`src/rtl/mbt_pixel_scheduler_pkg.sv`:
```
// Shared constants and state encodings for the Mandelbrot pixel scheduler.
// Coordinates are Q4.11 (16 bit), iteration counts are 7 bit.
package mbt_pkg;
  localparam int FXP_W = 16;
  localparam int ITER_W = 7;
  localparam logic [ITER_W-1:0] TIMEOUT_ITER = 7'd127;

  typedef enum logic [1:0] {T_IDLE, T_RUN, T_DRAIN, T_DONE} top_state_t;
  typedef enum logic [2:0] {L_FREE, L_CLR, L_GO, L_BUSY, L_DONE} lane_state_t;

  typedef struct packed {
    logic [FXP_W-1:0] re;
    logic [FXP_W-1:0] im;
  } coord_t;
endpackage

```
`src/rtl/mbt_pixel_scheduler_lane.sv`:
```
// One ALU lane: clear, start, wait for result, hold it until collected (MBT_SCHED_TIMEOUT_EN adds a watchdog).
// Latency: dispatch -> ALU start is 2 cycles; result captured the edge after alu_valid.
// Backpressure: a finished lane parks in DONE until the collector takes its result.
module mbt_sched_lane
  import mbt_pkg::*;
#(
  parameter int ADDR_W = 17
`ifdef MBT_SCHED_TIMEOUT_EN
  ,
  parameter int TIMEOUT_CYC = 300
`endif
) (
  input  logic              clk,
  input  logic              rst_n,
  input  logic              abort,
  input  logic              dispatch,
  input  logic              collect,
  input  logic [FXP_W-1:0]  c_real,
  input  logic [FXP_W-1:0]  c_img,
  input  logic [ADDR_W-1:0] addr,
  input  logic              alu_valid,
  input  logic [ITER_W-1:0] alu_iter,
  output logic              alu_rst,
  output logic              alu_start,
  output logic [FXP_W-1:0]  alu_c_real,
  output logic [FXP_W-1:0]  alu_c_img,
  output logic              lane_free,
  output logic              lane_done,
  output logic [ADDR_W-1:0] lane_addr,
  output logic [ITER_W-1:0] lane_iter
`ifdef MBT_SCHED_TIMEOUT_EN
  ,
  input  logic              frame_go,
  output logic              timeout_flag
`endif
);
  lane_state_t state;
  coord_t      coord_q;
  logic        wd_hit;

`ifdef MBT_SCHED_TIMEOUT_EN
  localparam int CW = $clog2(TIMEOUT_CYC + 1);
  logic [CW-1:0] wd_cnt;

  assign wd_hit = (state == L_BUSY) && (wd_cnt == CW'(TIMEOUT_CYC - 1)) && !alu_valid;

  always_ff @(posedge clk or negedge rst_n) begin
    if (!rst_n) begin
      wd_cnt       <= '0;
      timeout_flag <= 1'b0;
    end else begin
      if (state == L_BUSY && !abort) wd_cnt <= wd_cnt + 1'b1;
      else                           wd_cnt <= '0;
      if (frame_go)                  timeout_flag <= 1'b0;
      else if (wd_hit && !abort)     timeout_flag <= 1'b1;
    end
  end
`else
  assign wd_hit = 1'b0;
`endif

  always_ff @(posedge clk or negedge rst_n) begin
    if (!rst_n) begin
      state     <= L_FREE;
      alu_rst   <= 1'b1;
      alu_start <= 1'b0;
      coord_q   <= '0;
      lane_addr <= '0;
      lane_iter <= '0;
    end else if (abort) begin
      state     <= L_FREE;
      alu_rst   <= 1'b1;
      alu_start <= 1'b0;
    end else begin
      case (state)
        L_FREE: if (dispatch) begin
          state      <= L_CLR;
          coord_q.re <= c_real;
          coord_q.im <= c_img;
          lane_addr  <= addr;
        end
        L_CLR: begin
          state     <= L_GO;
          alu_rst   <= 1'b0;
          alu_start <= 1'b1;
        end
        L_GO: begin
          state     <= L_BUSY;
          alu_start <= 1'b0;
        end
        L_BUSY: if (alu_valid) begin
          state     <= L_DONE;
          lane_iter <= alu_iter;
        end else if (wd_hit) begin
          state     <= L_DONE;
          lane_iter <= TIMEOUT_ITER;
        end
        L_DONE: if (collect) begin
          // back to FREE with the ALU held in reset so its valid drops
          state   <= L_FREE;
          alu_rst <= 1'b1;
        end
        default: begin
          state     <= L_FREE;
          alu_rst   <= 1'b1;
          alu_start <= 1'b0;
        end
      endcase
    end
  end

  assign alu_c_real = coord_q.re;
  assign alu_c_img  = coord_q.im;
  assign lane_free  = (state == L_FREE);
  assign lane_done  = (state == L_DONE);
endmodule

```
`src/rtl/mbt_pixel_scheduler.sv`:
```
// Raster-order Mandelbrot frame sequencer over NUM_LANES ALUs; MBT_SCHED_TIMEOUT_EN adds lane watchdogs + sticky_timeout.
// Latency: one dispatch per cycle; a result reaches the output register one cycle after its lane enters DONE.
// Backpressure: pix_ready low holds the output register; lanes then stall in DONE and dispatch stops.
module mbt_pixel_scheduler
  import mbt_pkg::*;
#(
  parameter int NUM_LANES   = 4,
  parameter int H_RES       = 320,
  parameter int V_RES       = 240,
  parameter int ADDR_W      = 17,
  parameter int TIMEOUT_CYC = 300
) (
  input  logic                       clk,
  input  logic                       rst_n,
  input  logic                       frame_start,
  input  logic                       abort,
  input  logic [FXP_W-1:0]           x_min,
  input  logic [FXP_W-1:0]           y_min,
  input  logic [FXP_W-1:0]           step,
  output logic                       busy,
  output logic                       frame_done,
  output logic [NUM_LANES-1:0]       alu_rst,
  output logic [NUM_LANES-1:0]       alu_start,
  output logic [FXP_W*NUM_LANES-1:0] alu_c_real,
  output logic [FXP_W*NUM_LANES-1:0] alu_c_img,
  input  logic [NUM_LANES-1:0]       alu_valid,
  input  logic [ITER_W*NUM_LANES-1:0] alu_iter,
  output logic                       pix_valid,
  input  logic                       pix_ready,
  output logic [ADDR_W-1:0]          pix_addr,
  output logic [ITER_W-1:0]          pix_iter
`ifdef MBT_SCHED_TIMEOUT_EN
  ,
  output logic [NUM_LANES-1:0]       sticky_timeout
`endif
);
  localparam int LW = (NUM_LANES > 1) ? $clog2(NUM_LANES) : 1;
  localparam int XW = $clog2(H_RES + 1);
  localparam int YW = $clog2(V_RES + 1);

  if (NUM_LANES < 1 || NUM_LANES > 8 || TIMEOUT_CYC < 1 ||
      (64'd1 << ADDR_W) < 64'(H_RES * V_RES)) begin : g_bad_params
    $error("mbt_pixel_scheduler: illegal parameter combination");
  end

  top_state_t        state;
  logic [FXP_W-1:0]  x_min_q, step_q, cr, ci;
  logic [XW-1:0]     x_cnt;
  logic [YW-1:0]     y_cnt;
  logic [ADDR_W-1:0] addr_cnt;

  logic [NUM_LANES-1:0] lane_free, lane_done, dispatch, collect;
  logic [ADDR_W-1:0]    lane_addr [NUM_LANES];
  logic [ITER_W-1:0]    lane_iter [NUM_LANES];

  logic          disp_vld, grant_vld, hi_vld, lo_vld;
  logic [LW-1:0] disp_idx, grant_idx, hi_idx, lo_idx, last_grant;

  for (genvar g = 0; g < NUM_LANES; g++) begin : g_lane
    mbt_sched_lane #(
      .ADDR_W(ADDR_W)
`ifdef MBT_SCHED_TIMEOUT_EN
      ,
      .TIMEOUT_CYC(TIMEOUT_CYC)
`endif
    ) u_lane (
      .clk        (clk),
      .rst_n      (rst_n),
      .abort      (abort),
      .dispatch   (dispatch[g]),
      .collect    (collect[g]),
      .c_real     (cr),
      .c_img      (ci),
      .addr       (addr_cnt),
      .alu_valid  (alu_valid[g]),
      .alu_iter   (alu_iter[ITER_W*g +: ITER_W]),
      .alu_rst    (alu_rst[g]),
      .alu_start  (alu_start[g]),
      .alu_c_real (alu_c_real[FXP_W*g +: FXP_W]),
      .alu_c_img  (alu_c_img[FXP_W*g +: FXP_W]),
      .lane_free  (lane_free[g]),
      .lane_done  (lane_done[g]),
      .lane_addr  (lane_addr[g]),
      .lane_iter  (lane_iter[g])
`ifdef MBT_SCHED_TIMEOUT_EN
      ,
      .frame_go     (frame_start && state == T_IDLE && !abort),
      .timeout_flag (sticky_timeout[g])
`endif
    );
  end

  // lowest-index FREE lane; a lane freed this cycle still reads DONE here
  always_comb begin
    disp_vld = 1'b0;
    disp_idx = '0;
    for (int i = NUM_LANES - 1; i >= 0; i--) begin
      if (lane_free[i]) begin
        disp_vld = 1'b1;
        disp_idx = LW'(i);
      end
    end
    if (state != T_RUN || abort) disp_vld = 1'b0;
  end

  // round-robin: first DONE lane above last_grant, else wrap to the lowest
  always_comb begin
    hi_vld = 1'b0;
    hi_idx = '0;
    lo_vld = 1'b0;
    lo_idx = '0;
    for (int i = NUM_LANES - 1; i >= 0; i--) begin
      if (lane_done[i]) begin
        lo_vld = 1'b1;
        lo_idx = LW'(i);
        if (i > int'(last_grant)) begin
          hi_vld = 1'b1;
          hi_idx = LW'(i);
        end
      end
    end
    grant_vld = (hi_vld || lo_vld) && (!pix_valid || pix_ready) && !abort;
    grant_idx = hi_vld ? hi_idx : lo_idx;
  end

  assign dispatch = disp_vld  ? (NUM_LANES'(1) << disp_idx)  : '0;
  assign collect  = grant_vld ? (NUM_LANES'(1) << grant_idx) : '0;

  always_ff @(posedge clk or negedge rst_n) begin
    if (!rst_n) begin
      state      <= T_IDLE;
      busy       <= 1'b0;
      frame_done <= 1'b0;
      x_min_q    <= '0;
      step_q     <= '0;
      cr         <= '0;
      ci         <= '0;
      x_cnt      <= '0;
      y_cnt      <= '0;
      addr_cnt   <= '0;
    end else if (abort) begin
      state      <= T_IDLE;
      busy       <= 1'b0;
      frame_done <= 1'b0;
    end else begin
      frame_done <= 1'b0;
      case (state)
        T_IDLE: if (frame_start) begin
          state    <= T_RUN;
          busy     <= 1'b1;
          x_min_q  <= x_min;
          step_q   <= step;
          cr       <= x_min;
          ci       <= y_min;
          x_cnt    <= '0;
          y_cnt    <= '0;
          addr_cnt <= '0;
        end
        T_RUN: if (disp_vld) begin
          addr_cnt <= addr_cnt + 1'b1;
          if (x_cnt == XW'(H_RES - 1)) begin
            x_cnt <= '0;
            cr    <= x_min_q;
            y_cnt <= y_cnt + 1'b1;
            ci    <= ci + step_q;
            if (y_cnt == YW'(V_RES - 1)) state <= T_DRAIN;
          end else begin
            x_cnt <= x_cnt + 1'b1;
            cr    <= cr + step_q;
          end
        end
        T_DRAIN: if (&lane_free && !pix_valid) begin
          state      <= T_DONE;
          busy       <= 1'b0;
          frame_done <= 1'b1;
        end
        T_DONE:  state <= T_IDLE;
        default: state <= T_IDLE;
      endcase
    end
  end

  always_ff @(posedge clk or negedge rst_n) begin
    if (!rst_n) begin
      pix_valid  <= 1'b0;
      pix_addr   <= '0;
      pix_iter   <= '0;
      last_grant <= '0;
    end else if (abort) begin
      pix_valid <= 1'b0;
    end else if (grant_vld) begin
      pix_valid  <= 1'b1;
      pix_addr   <= lane_addr[grant_idx];
      pix_iter   <= lane_iter[grant_idx];
      last_grant <= grant_idx;
    end else if (pix_ready) begin
      pix_valid <= 1'b0;
    end
  end
endmodule

```
`config.mk`:
```
export PLATFORM = asap7
export DESIGN_NAME = mbt_pixel_scheduler
export DESIGN_NICKNAME = d
export VERILOG_FILES = /design/src/rtl/mbt_pixel_scheduler_pkg.sv /design/src/rtl/mbt_pixel_scheduler_lane.sv /design/src/rtl/mbt_pixel_scheduler.sv
export SDC_FILE = /design/constraint.sdc
export NUM_CORES = 1
export LEC_CHECK = 0
export BUFFER_PORTS_ARGS = -buffer_cell BUFx4_ASAP7_75t_R
export CORE_MARGIN = 1.5
export CORE_UTILIZATION = 23
export CORNER = BC
export CTS_CLUSTER_SIZE = 16
export DETAILED_ROUTE_END_ITERATION = 7
export GPL_TIMING_DRIVEN = 0
export PLACE_DENSITY = 0.36
export SYNTH_ARGS = -nofsm -noshare
export SYNTH_HDL_FRONTEND = slang
export SYNTH_SLANG_ARGS = --single-unit
```
`constraint.sdc`:
```
# times in ps, capacitances in fF
create_clock -name clk -period 350 [get_ports clk]
set_input_delay 52.5 -clock clk [delete_from_list [all_inputs] [get_ports clk]]
set_output_delay 52.5 -clock clk [all_outputs]
set_load 3 [all_outputs]
```
==> results of run 1 <==
final cells by class:
| class | count | area [sq um] | share of cell area |
|---|---|---|---|
| tie | 373 | 16.3 | 0.0452 |
| clock buffer | 33 | 9.08 | 0.0252 |
| tap | 328 | 9.56 | 0.0265 |
| timing repair buffer | 352 | 34.2 | 0.0947 |
| multi-input combinational | 1192 | 125 | 0.347 |
| inverter | 272 | 11.9 | 0.0330 |
| sequential | 373 | 141 | 0.392 |
| buffer | 167 | 13.1 | 0.0362 |
| clock inverter | 1 | 0.146 | 0.000404 |
placed cells by master (no fill, tap or decap), types with 32 or more instances in the layout:
| cell type | Yosys | routed |
|---|---|---|
| OA21x2 | 235 | 235 |
| DFFASRHQNx1 | 373 | 373 |
| AO21x1 | 59 | 59 |
| TIEHIx1 | 1 | 373 |
| XOR2x2 | 32 | 32 |
| INVx1 | 270 | 270 |
| OR3x1 | 75 | 75 |
| AND2x2 | 68 | 68 |
| OA211x2 | 52 | 52 |
| OR2x2 | 37 | 37 |
| BUFx2 | 133 | 238 |
| AO221x1 | 33 | 33 |
| NAND2x1 | 267 | 267 |
| AND3x1 | 35 | 35 |
| NOR2x1 | 37 | 37 |
| BUFx4 | 0 | 245 |
| AOI21x1 | 48 | 48 |
flip-flops by register name (all words and copies together), names as in the netlist:
| register | count |
|---|---|
| g_lane.u_lane.lane_iter | 28 |
| cr | 16 |
| x_cnt | 9 |
| addr_cnt | 17 |
| pix_iter | 7 |
| ci | 16 |
| g_lane.u_lane.state | 12 |
| step_q | 16 |
| g_lane.u_lane.lane_addr | 68 |
| busy | 1 |
| x_min_q | 16 |
| state | 2 |
| g_lane.u_lane.alu_rst | 4 |
| frame_done | 1 |
| y_cnt | 8 |
| g_lane.u_lane.alu_c_real | 64 |
| pix_valid | 1 |
| g_lane.u_lane.alu_start | 4 |
| pix_addr | 17 |
| last_grant | 2 |
| g_lane.u_lane.alu_c_img | 64 |
critical path: cells and delay by family, from the launching register on:
| kind | cells | cell delay (ps) |
|---|---|---|
| AND/OR/NAND/NOR | 3 | 70 |
| flip-flops | 1 | 59 |
| buffers and inverters | 1 | 35 |
| AO/OA/AOI/OAI | 4 | 102 |
per-stage QoR:
step                setup slack [ps]  area, sq um  hold WS [ps]  utilization  total power [uW]
floorplan                       95.9          308          26.7            -              5650
global placement               -77.5          343          38.5        0.272              6730
detailed placement              61.6          344          38.9        0.273              6730
CTS                             54.1          360        0.0127        0.286              8120
global route                    41.8          361         0.230        0.287              8340
finish                          57.8          361          6.68        0.287              8030
final timing paths:
path,endpoint,slack (ps)
setup / recovery,pix_addr[14],58
hold / removal,step_q[7],7
setup reg to reg,pix_addr[14],58
hold reg to reg,g_lane[2].u_lane.lane_addr[5],39
max in group asynchronous,g_lane[1].u_lane.alu_c_real[4],131
min in group asynchronous,g_lane[2].u_lane.alu_rst,20
kinds of logic (layout without fill, tap and decap cells):
| group | Yosys count | in the layout | share of synthesized area |
|---|---|---|---|
| and+or+nand+nor | 574 | 574 | 0.177 |
| other | 1 | 373 | 0.000150 |
| AOI/OAI and AO/OA | 532 | 532 | 0.206 |
| adders and majority gates | 26 | 26 | 0.0122 |
| xor gates and xnor gates | 60 | 60 | 0.0333 |
| buffers and inverters | 439 | 825 | 0.0857 |
| DFF | 373 | 373 | 0.485 |
where the power goes:
part / internal, uW / switching, uW
Clock: 737 / 613
Sequential: 2340 / 341
Combinational: 2050 / 1950
Total: 5130 / 2900
metal layers:
layer	vias up	GRT usage	share of wire
M3	998	0.153	0.49
M2	12700	0.176	0.42
M7	-	0	0
M1	7700	-	-
M4	191	0.0140	0.060
M5	0	0.0120	0.025
M6	0	0	0
==> flow_summary_export.csv, run 1 <==
group,metric,value,unit
run_status,run_status,"completed",
timing,setup_tns,0,ps
setup_path,critPathLaunchType,"flop",
detailed_routing,m2Wirelength,3.95,mm
detailed_routing,avgRoutedWirePerCell,3.04,um
clock_network,hold_buffers,100,
detailed_routing,drt-vias-per-instance,6.99,
detailed_routing,drtPass1Iterations,4,
setup_path,setup.worst_path.class,"flop to flop",
place,dp.cells,2954,
setup_path,required,409,ps
floorplanning,start_util,0.232,
detailed_routing,routed_wl,9.39,mm
global_routing,grt_remaining_overflow,0,
detailed_routing,dr.first_iter.drc_count,388,
timing,clock.fmax,3.42,GHz
hold_path,whs_path_depth,3,
setup_path,crit_chain,"NAND2x1 -> OR2x2 -> AO22x1 -> AOI221x1 -> BUFx2 -> AO221x1 -> NAND2x1 -> OA22x2",
setup_path,r2r_start,"g_lane[2].u_lane.state[1]",
setup_path,critPathMaxStageDelay,59,ps
detailed_routing,route.m4.wl,562,um
cells_and_area,drive_gt1_frac,0.389,
clock_network,postCtsSetupBuffers,0,
global_routing,grt_start_max_net_pins,110,
timing,hold_violations,0,
global_routing,grt_usage,0.0732,
setup_path,path_common_cell,"NAND2x1",
hold_path,hp-start,"step[7]",
hold_path,hold_class,"input port to flop",
synth,synth.most_common_cell,"DFFASRHQNx1",
synth,synth_common_cells,"DFFASRHQNx1, INVx1, NAND2x1, OA21x2, BUFx2",
setup_path,reg2regPathDepth,8,
synth,synth_cells,2005,
floorplanning,ios,248,
timing,tightestPinTransition,287,ps
setup_path,startpoint,"g_lane[2].u_lane.state[1]",
synth,ys_warn_count,1,
detailed_routing,detail-route-antenna-nets,0,
setup_path,cp_slowest_cell,"DFFASRHQNx1",
clock_network,cts_sinks,373,
clock_network,postCtsResizedCells,0,
synth,ys.flop_type,"DFFASRHQNx1",
synth,ys_ff_latch,373,
floorplanning,dieArea,1490,sq um
place,portBuffers,246,
cells_and_area,area_growth,23.7,%
global_routing,grt_pass1_wl,13.2,mm
clock_network,cts_tree,"done",
setup_path,path_max_fanout,10,
detailed_routing,vias,21600,
synth,syn_area,292,sq um
floorplanning,die_y,38.6,um
detailed_routing,route.m3.wl,4.65,mm
synth,synth_top_area_frac,0.485,
power,peakVddDrop,4.67,mV
timing,maxSlewHeadroom,0.104,
floorplanning,core,1260,sq um
synth,yosysTopAreaCell,"DFFASRHQNx1",
timing,final-setup-viol-count,0,
cells_and_area,antennaDiodeCount,0,
cells_and_area,fin_cells,3091,
cells_and_area,final_nets,2845,
synth,ys_async_sr_fraction,1.00,
clock_network,cts_max_path_buffers,3,
clock_network,clock_latency,78,ps
setup_path,cp.arrival,351,ps
clock_network,root_buffer,"BUFx8",
synth,synth.avg_cell_area,0.145,sq um
synth,synth_area_leaders,"DFFASRHQNx1, OA21x2, NAND2x1, INVx1, BUFx2",
power,power.density,22200,nW/um^2
synth,ys_seq_area_frac,0.485,
place,place_congestion,0.561,
cells_and_area,fill_cells,5836,
detailed_routing,drc,0,
timing,period_minus_slack,292,ps
global_routing,first_global_vias,19400,
timing,rsz0062_at_grt,"false",
power,leakage,0.192,uW
clock_network,clkTransAtPathRegs,13,ps
flow_run,cap_viol_max_count,0,
synth,synth_cell_type_count,47,
timing,maxSlewViolCount,0,
clock_network,htreeDepth,1,
floorplanning,rows,131,
setup_path,critPathCaptureType,"flop",
place,place_hpwl,7.19,mm
timing,skew,9.41,ps
clock_network,numCtsBuffers,27,
floorplanning,die_w,38.6,um
timing,period_share,0.835,
Power figures use the tool's default switching activity.
==> run 2: changes to the inputs <==
- ABC_AREA: not set -> 1
- clock period: 350 -> 306 ps (I/O delays scaled with it)
==> flow_summary_export.csv, run 2 <==
group,metric,value,unit
floorplanning,die_w,39.3,um
synth,synth.avg_cell_area,0.136,sq um
synth,synth_cells,2219,
cells_and_area,final_nets,3106,
synth,synth_common_cells,"DFFASRHQNx1, INVx1, NOR2x1, AO21x1, NAND2x1",
cells_and_area,antennaDiodeCount,0,
timing,tightestPinTransition,292,ps
detailed_routing,detail-route-antenna-nets,0,
synth,synth_xor_area_frac,0.0228,
floorplanning,die_y,39.3,um
timing,fin_ws,14.9,ps
clock_network,htreeDepth,1,
cells_and_area,fill_cells,6223,
cells_and_area,multiInputGateArea,135,sq um
setup_path,cp.arrival,352,ps
power,finalPower,10600,uW
synth,synth_top_area_frac,0.468,
detailed_routing,drc,0,
timing,rsz0062_at_grt,"false",
global_routing,grt_pass1_wl,13.2,mm
power,leakage,0.186,uW
clock_network,clkTransAtPathRegs,12,ps
floorplanning,core,1300,sq um
clock_network,cts_tree,"done",
cells_and_area,fin_util,0.288,
detailed_routing,drt-vias-per-instance,6.48,
clock_network,postCtsSetupBuffers,0,
detailed_routing,avgRoutedWirePerCell,2.74,um
synth,ys_async_sr_fraction,1.00,
clock_network,hold_buffers,150,
clock_network,numCtsBuffers,27,
power,peakVddDrop,5.77,mV
global_routing,grt_remaining_overflow,0,
floorplanning,ios,248,
setup_path,critPathCaptureType,"flop",
setup_path,reg2regPathDepth,9,
timing,clock.fmax,3.43,GHz
detailed_routing,m2Wirelength,4.02,mm
clock_network,root_buffer,"BUFx8",
floorplanning,start_util,0.232,
clock_network,cts_sinks,373,
cells_and_area,area_growth,23.9,%
detailed_routing,routed_wl,9.21,mm
cells_and_area,seqCellArea,141,sq um
cells_and_area,top_register,"g_lane.u_lane.lane_addr",
synth,synth-simple-area-share,0.205,
synth,ys_ff_latch,373,
place,place_hpwl,6.93,mm
timing,setup_tns,0,ps
hold_path,hold_class,"input port to flop",
timing,hold_violations,0,
timing,maxSlewHeadroom,0.0867,
timing,period_share,0.951,
floorplanning,rows,133,
synth,synth_area_leaders,"DFFASRHQNx1, NOR2x1, AO21x1, NAND2x1, AOI21x1",
timing,skew,8.36,ps
global_routing,first_global_vias,19900,
place,place_ws,20.8,ps
timing,period_minus_slack,291,ps
synth,synth_comb_area_leader,"compound AO/OA/AOI/OAI gates",
setup_path,path_max_fanout,10,
clock_network,clock_latency,81,ps
detailed_routing,dr.first_iter.drc_count,279,
place,place_congestion,0.549,
detailed_routing,route.m3.wl,4.40,mm
synth,syn_area,302,sq um
synth,yosysTopAreaCell,"DFFASRHQNx1",
synth,ys_warn_count,1,
synth,synth.most_common_cell,"DFFASRHQNx1",
place,dpl_cell_area,354,sq um
clock_network,cts_max_path_buffers,3,
setup_path,critPathLaunchType,"flop",
floorplanning,dieArea,1540,sq um
run_status,run_status,"completed",
synth,ys_seq_area_frac,0.468,
global_routing,grt_usage,0.0705,
hold_path,whs_path_depth,4,
cells_and_area,fin_area,375,sq um
clock_network,postCtsResizedCells,0,
synth,synth_compound_area_frac,0.216,
global_routing,grt_start_max_net_pins,123,
timing,maxSlewViolCount,0,
cells_and_area,most-common-layout-cells,"DFFASRHQNx1, TIEHIx1, INVx1",
setup_path,setup.worst_path.class,"flop to flop",
cells_and_area,drive_gt1_frac,0.265,
synth,synthAdderAreaFrac,0.00222,
power,power.density,28300,nW/um^2
synth,ys.flop_type,"DFFASRHQNx1",
detailed_routing,vias,21700,
place,portBuffers,245,
timing,final-setup-viol-count,0,
detailed_routing,drtPass1Iterations,4,
detailed_routing,route.m4.wl,550,um
cells_and_area,largest_register_ffs,68,
setup_path,required,367,ps
flow_run,cap_viol_max_count,0,
synth,synth_cell_type_count,36,
==> run 2: changes by cell type in the layout (fill, tap and decap cells not counted), moves of 22 or more <==
| cell | change |
|---|---|
| NOR2x1 | +270 |
| AO21x1 | +189 |
| OA21x2 | -141 |
| AOI21x1 | +104 |
| OAI21x1 | +75 |
| OR3x1 | -75 |
| INVx1 | +67 |
| OA211x2 | -52 |
| BUFx2 | +40 |
| AO221x1 | -33 |
| NAND2x1 | -30 |
| OA22x2 | -30 |
| OR2x2 | -25 |
| MAJx2 | -22 |
==> run 2: kinds of logic after synthesis <==
group,Yosys count
buffers and inverters,485
DFF,373
adders and majority gates,4
and+or+nand+nor,689
xor gates and xnor gates,43
AOI/OAI and AO/OA,624
other,1
==> run 2: path summary, 6_finish.rpt <==
kind	start	endpoint	slack [ps]
max in group asynchronous	rst_n	g_lane[0].u_lane.alu_c_img[14]	108
worst max-delay path	state[0]	g_lane[2].u_lane.lane_addr[11]	15
worst min-delay path	pix_ready	pix_valid	9
worst max register to register	state[0]	g_lane[2].u_lane.lane_addr[11]	15
min in group asynchronous	rst_n	pix_addr[6]	17
worst min register to register	x_min_q[1]	x_min_q[1]	40
==> run 2: metal layers <==
layer,up-vias,global-route usage,share of wire
M7,-,0,0
M5,0,0.0108,0.025
M3,848,0.143,0.48
M1,8140,-,-
M2,12600,0.172,0.44
M4,162,0.0178,0.060
M6,0,0,0
==> run 2: layout make-up <==
class,count,area share
timing repair buffer,399,0.0999
tap,333,0.0259
tie,373,0.0435
sequential,373,0.377
clock buffer,32,0.0232
inverter,345,0.0407
multi-input combinational,1360,0.360
clock inverter,2,0.000623
buffer,140,0.0284
==> run 2: per-stage QoR <==
stage	hold slack, ps	cells
global placement	39.4	3169
detailed placement	39.5	3172
floorplan	20.1	2591
CTS	0.0269	3356
finish	8.78	3357
global route	3.12	3357
==> run 2: critical path: stages (launching register included) <==
cell         delay (ps)
DFFASRHQNx1          47
INVx1                21
NAND2x2              27
NOR2x2               21
INVx1                11
NOR2x1               18
NAND2x2              26
BUFx3                32
BUFx2                32
OA21x2               22
==> run 2: report_power, final <==
part	switching, uW	internal (uW)	total (uW)
Combinational	3310	2550	5860
Sequential	422	2820	3240
Clock	701	806	1510
Total	4430	6170	10600
==> run 3: changes to the inputs <==
- ABC_AREA: 1 -> not set
- clock period: 306 -> 340 ps (I/O delays scaled with it)
==> flow_summary_export.csv, run 3 (synthesis gave the netlist of run 1 again) <==
group,metric,value,unit
floorplanning,dieArea,1490,sq um
detailed_routing,drtPass1Iterations,4,
setup_path,reg2regPathDepth,9,
cells_and_area,drive_gt1_frac,0.392,
timing,worst_hold_slack,6.27,ps
power,seq_power_share,0.334,
cells_and_area,top_register,"g_lane.u_lane.lane_addr",
setup_path,crit_chain,"NAND2x1 -> NOR2x1 -> AO21x1 -> OA211x2 -> BUFx2 -> BUFx2 -> AO221x1 -> NAND2x1 -> OA22x2",
floorplanning,core,1260,sq um
power,comb_power_share,0.497,
timing,skew,9.20,ps
clock_network,cts_max_path_buffers,3,
power,p_int,5280,uW
cells_and_area,area_growth,24.0,%
setup_path,r2r_start,"g_lane[3].u_lane.state[0]",
global_routing,grt_usage,0.0733,
setup_path,regToRegSetupSlack,48,ps
cells_and_area,fin_cells,3101,
global_routing,grt_pass1_wl,13.2,mm
timing,clock.fmax,3.43,GHz
setup_path,critPathMaxStageDelay,60,ps
power,power_switching,2990,uW
global_routing,grt_remaining_overflow,0,
power,p_sw_frac,0.361,
power,leakage,0.192,uW
clock_network,clkTransAtPathRegs,13,ps
clock_network,clock_latency,78,ps
cells_and_area,final_nets,2855,
detailed_routing,dr.first_iter.drc_count,383,
power,peakVddDrop,4.80,mV
hold_path,whs_path_depth,3,
cells_and_area,most-common-layout-cells,"DFFASRHQNx1, TIEHIx1, INVx1",
clock_network,cts_tree,"done",
power,power.density,22900,nW/um^2
clock_network,htreeDepth,1,
floorplanning,start_util,0.232,
hold_path,hold_class,"input port to flop",
setup_path,path_max_fanout,10,
clock_network,root_buffer,"BUFx8",
timing,period_minus_slack,292,ps
place,dp.cells,2954,
run_status,run_status,"completed",
detailed_routing,detail-route-antenna-nets,0,
setup_path,cp_slowest_cell,"DFFASRHQNx1",
detailed_routing,vias,21600,
hold_path,holdPathEnd,"step_q[1]",
power,p_clk_frac,0.168,
cells_and_area,antennaDiodeCount,0,
setup_path,critPathCaptureType,"flop",
place,place_hpwl,7.19,mm
setup_path,r2r-end,"pix_addr[5]",
setup_path,critPathLaunchType,"flop",
setup_path,cp.arrival,354,ps
cells_and_area,fin_area,362,sq um
detailed_routing,avgRoutedWirePerCell,3.03,um
place,dpl_cell_area,344,sq um
detailed_routing,drc,0,
clock_network,postCtsSetupBuffers,0,
clock_network,cts_sinks,373,
cells_and_area,largest_register_ffs,68,
setup_path,setup.worst_path.class,"flop to flop",
place,place_congestion,0.561,
timing,maxSlewHeadroom,0.0884,
floorplanning,ios,248,
setup_path,required,402,ps
floorplanning,die_w,38.6,um
timing,final-setup-viol-count,0,
timing,period_share,0.858,
floorplanning,die_y,38.6,um
timing,maxSlewViolCount,0,
floorplanning,rows,131,
timing,rsz0062_at_grt,"false",
flow_run,cap_viol_max_count,0,
detailed_routing,drt-vias-per-instance,6.98,
clock_network,numCtsBuffers,27,
place,portBuffers,246,
global_routing,first_global_vias,19400,
hold_path,hp-start,"step[1]",
setup_path,crit_family,"compound AO/OA/AOI/OAI gates",
setup_path,cp_num_buf_inv,2,
timing,tightestPinTransition,292,ps
global_routing,grt_start_max_net_pins,110,
detailed_routing,routed_wl,9.40,mm
timing,hold_violations,0,
-- run 3: worst max-delay path by stage --
| stage | slack (ps) | start | endpoint | depth (start not counted) |
|---|---|---|---|---|
| 6_report | 48 | g_lane[3].u_lane.state[0] | pix_addr[5] | 9 |
| 5_1_grt | 32 | g_lane[3].u_lane.state[1] | pix_addr[11] | 8 |
| 4_1_cts | 44 | g_lane[2].u_lane.state[1] | pix_addr[11] | 8 |
| 3_5_place_dp | 52 | ci[1] | ci[10] | 9 |
| 3_3_place_gp | -86 | rst_n | g_lane[1].u_lane.alu_rst | 1 |
| 2_1_floorplan | 86 | ci[1] | ci[10] | 9 |
-- run 3: cell type report --
type,count,area (sq um)
plain buffers,167,13.1
clock buffers,33,9.08
clock inverters,1,0.146
fillers,5844,897
inverters,272,11.9
multi-input cells,1192,125
flip-flops and latches,373,141
well taps,328,9.56
tie cells,373,16.3
repair buffers,362,34.9
-- run 3: worst reg2reg max path, delay by kind of cell (launching register included) --
kind            cells  stage delay (ps)
compound gates      4               95
simple gates        3               73
flops               1               60
buf+inv             2               50
-- run 3: power by group through the flow --
stage / combinational (uW) / clock [uW] / sequential (uW)
after floorplan: 3080 / 0 / 2740
final: 4110 / 1390 / 2760
after CTS: 4170 / 1430 / 2770
after global routing: 4320 / 1480 / 2800
after global placement: 4100 / 0 / 2830
after detailed placement: 4120 / 0 / 2800
-- run 3: per-layer routing --
layer  wire (um)  vias up  track usage
M1             -     7719            -
M7             0        -            0
M4           556      189       0.0139
M3          4640     1010        0.153
M6             0        0            0
M2          3960    12700        0.176
M5           230        0       0.0120
-- run 3: timing repair --
item | CTS | global route
resized for setup | 0 | 0
hold buffers | 111 | 1
endpoints found under the hold margin | 149 | 1
setup endpoints to repair | 0 | 0
-- run 3: stage by stage --
| step | util | TNS [ps] | setup WS [ps] | power, uW |
|---|---|---|---|---|
| 2_1_floorplan | - | 0 | 85.9 | 5820 |
| 3_3_place_gp | 0.272 | -2281 | -86.0 | 6930 |
| 3_5_place_dp | 0.273 | 0 | 51.6 | 6920 |
| 4_1_cts | 0.287 | 0 | 44.1 | 8370 |
| 5_1_grt | 0.287 | 0 | 31.8 | 8590 |
| 6_report | 0.287 | 0 | 48.3 | 8270 |
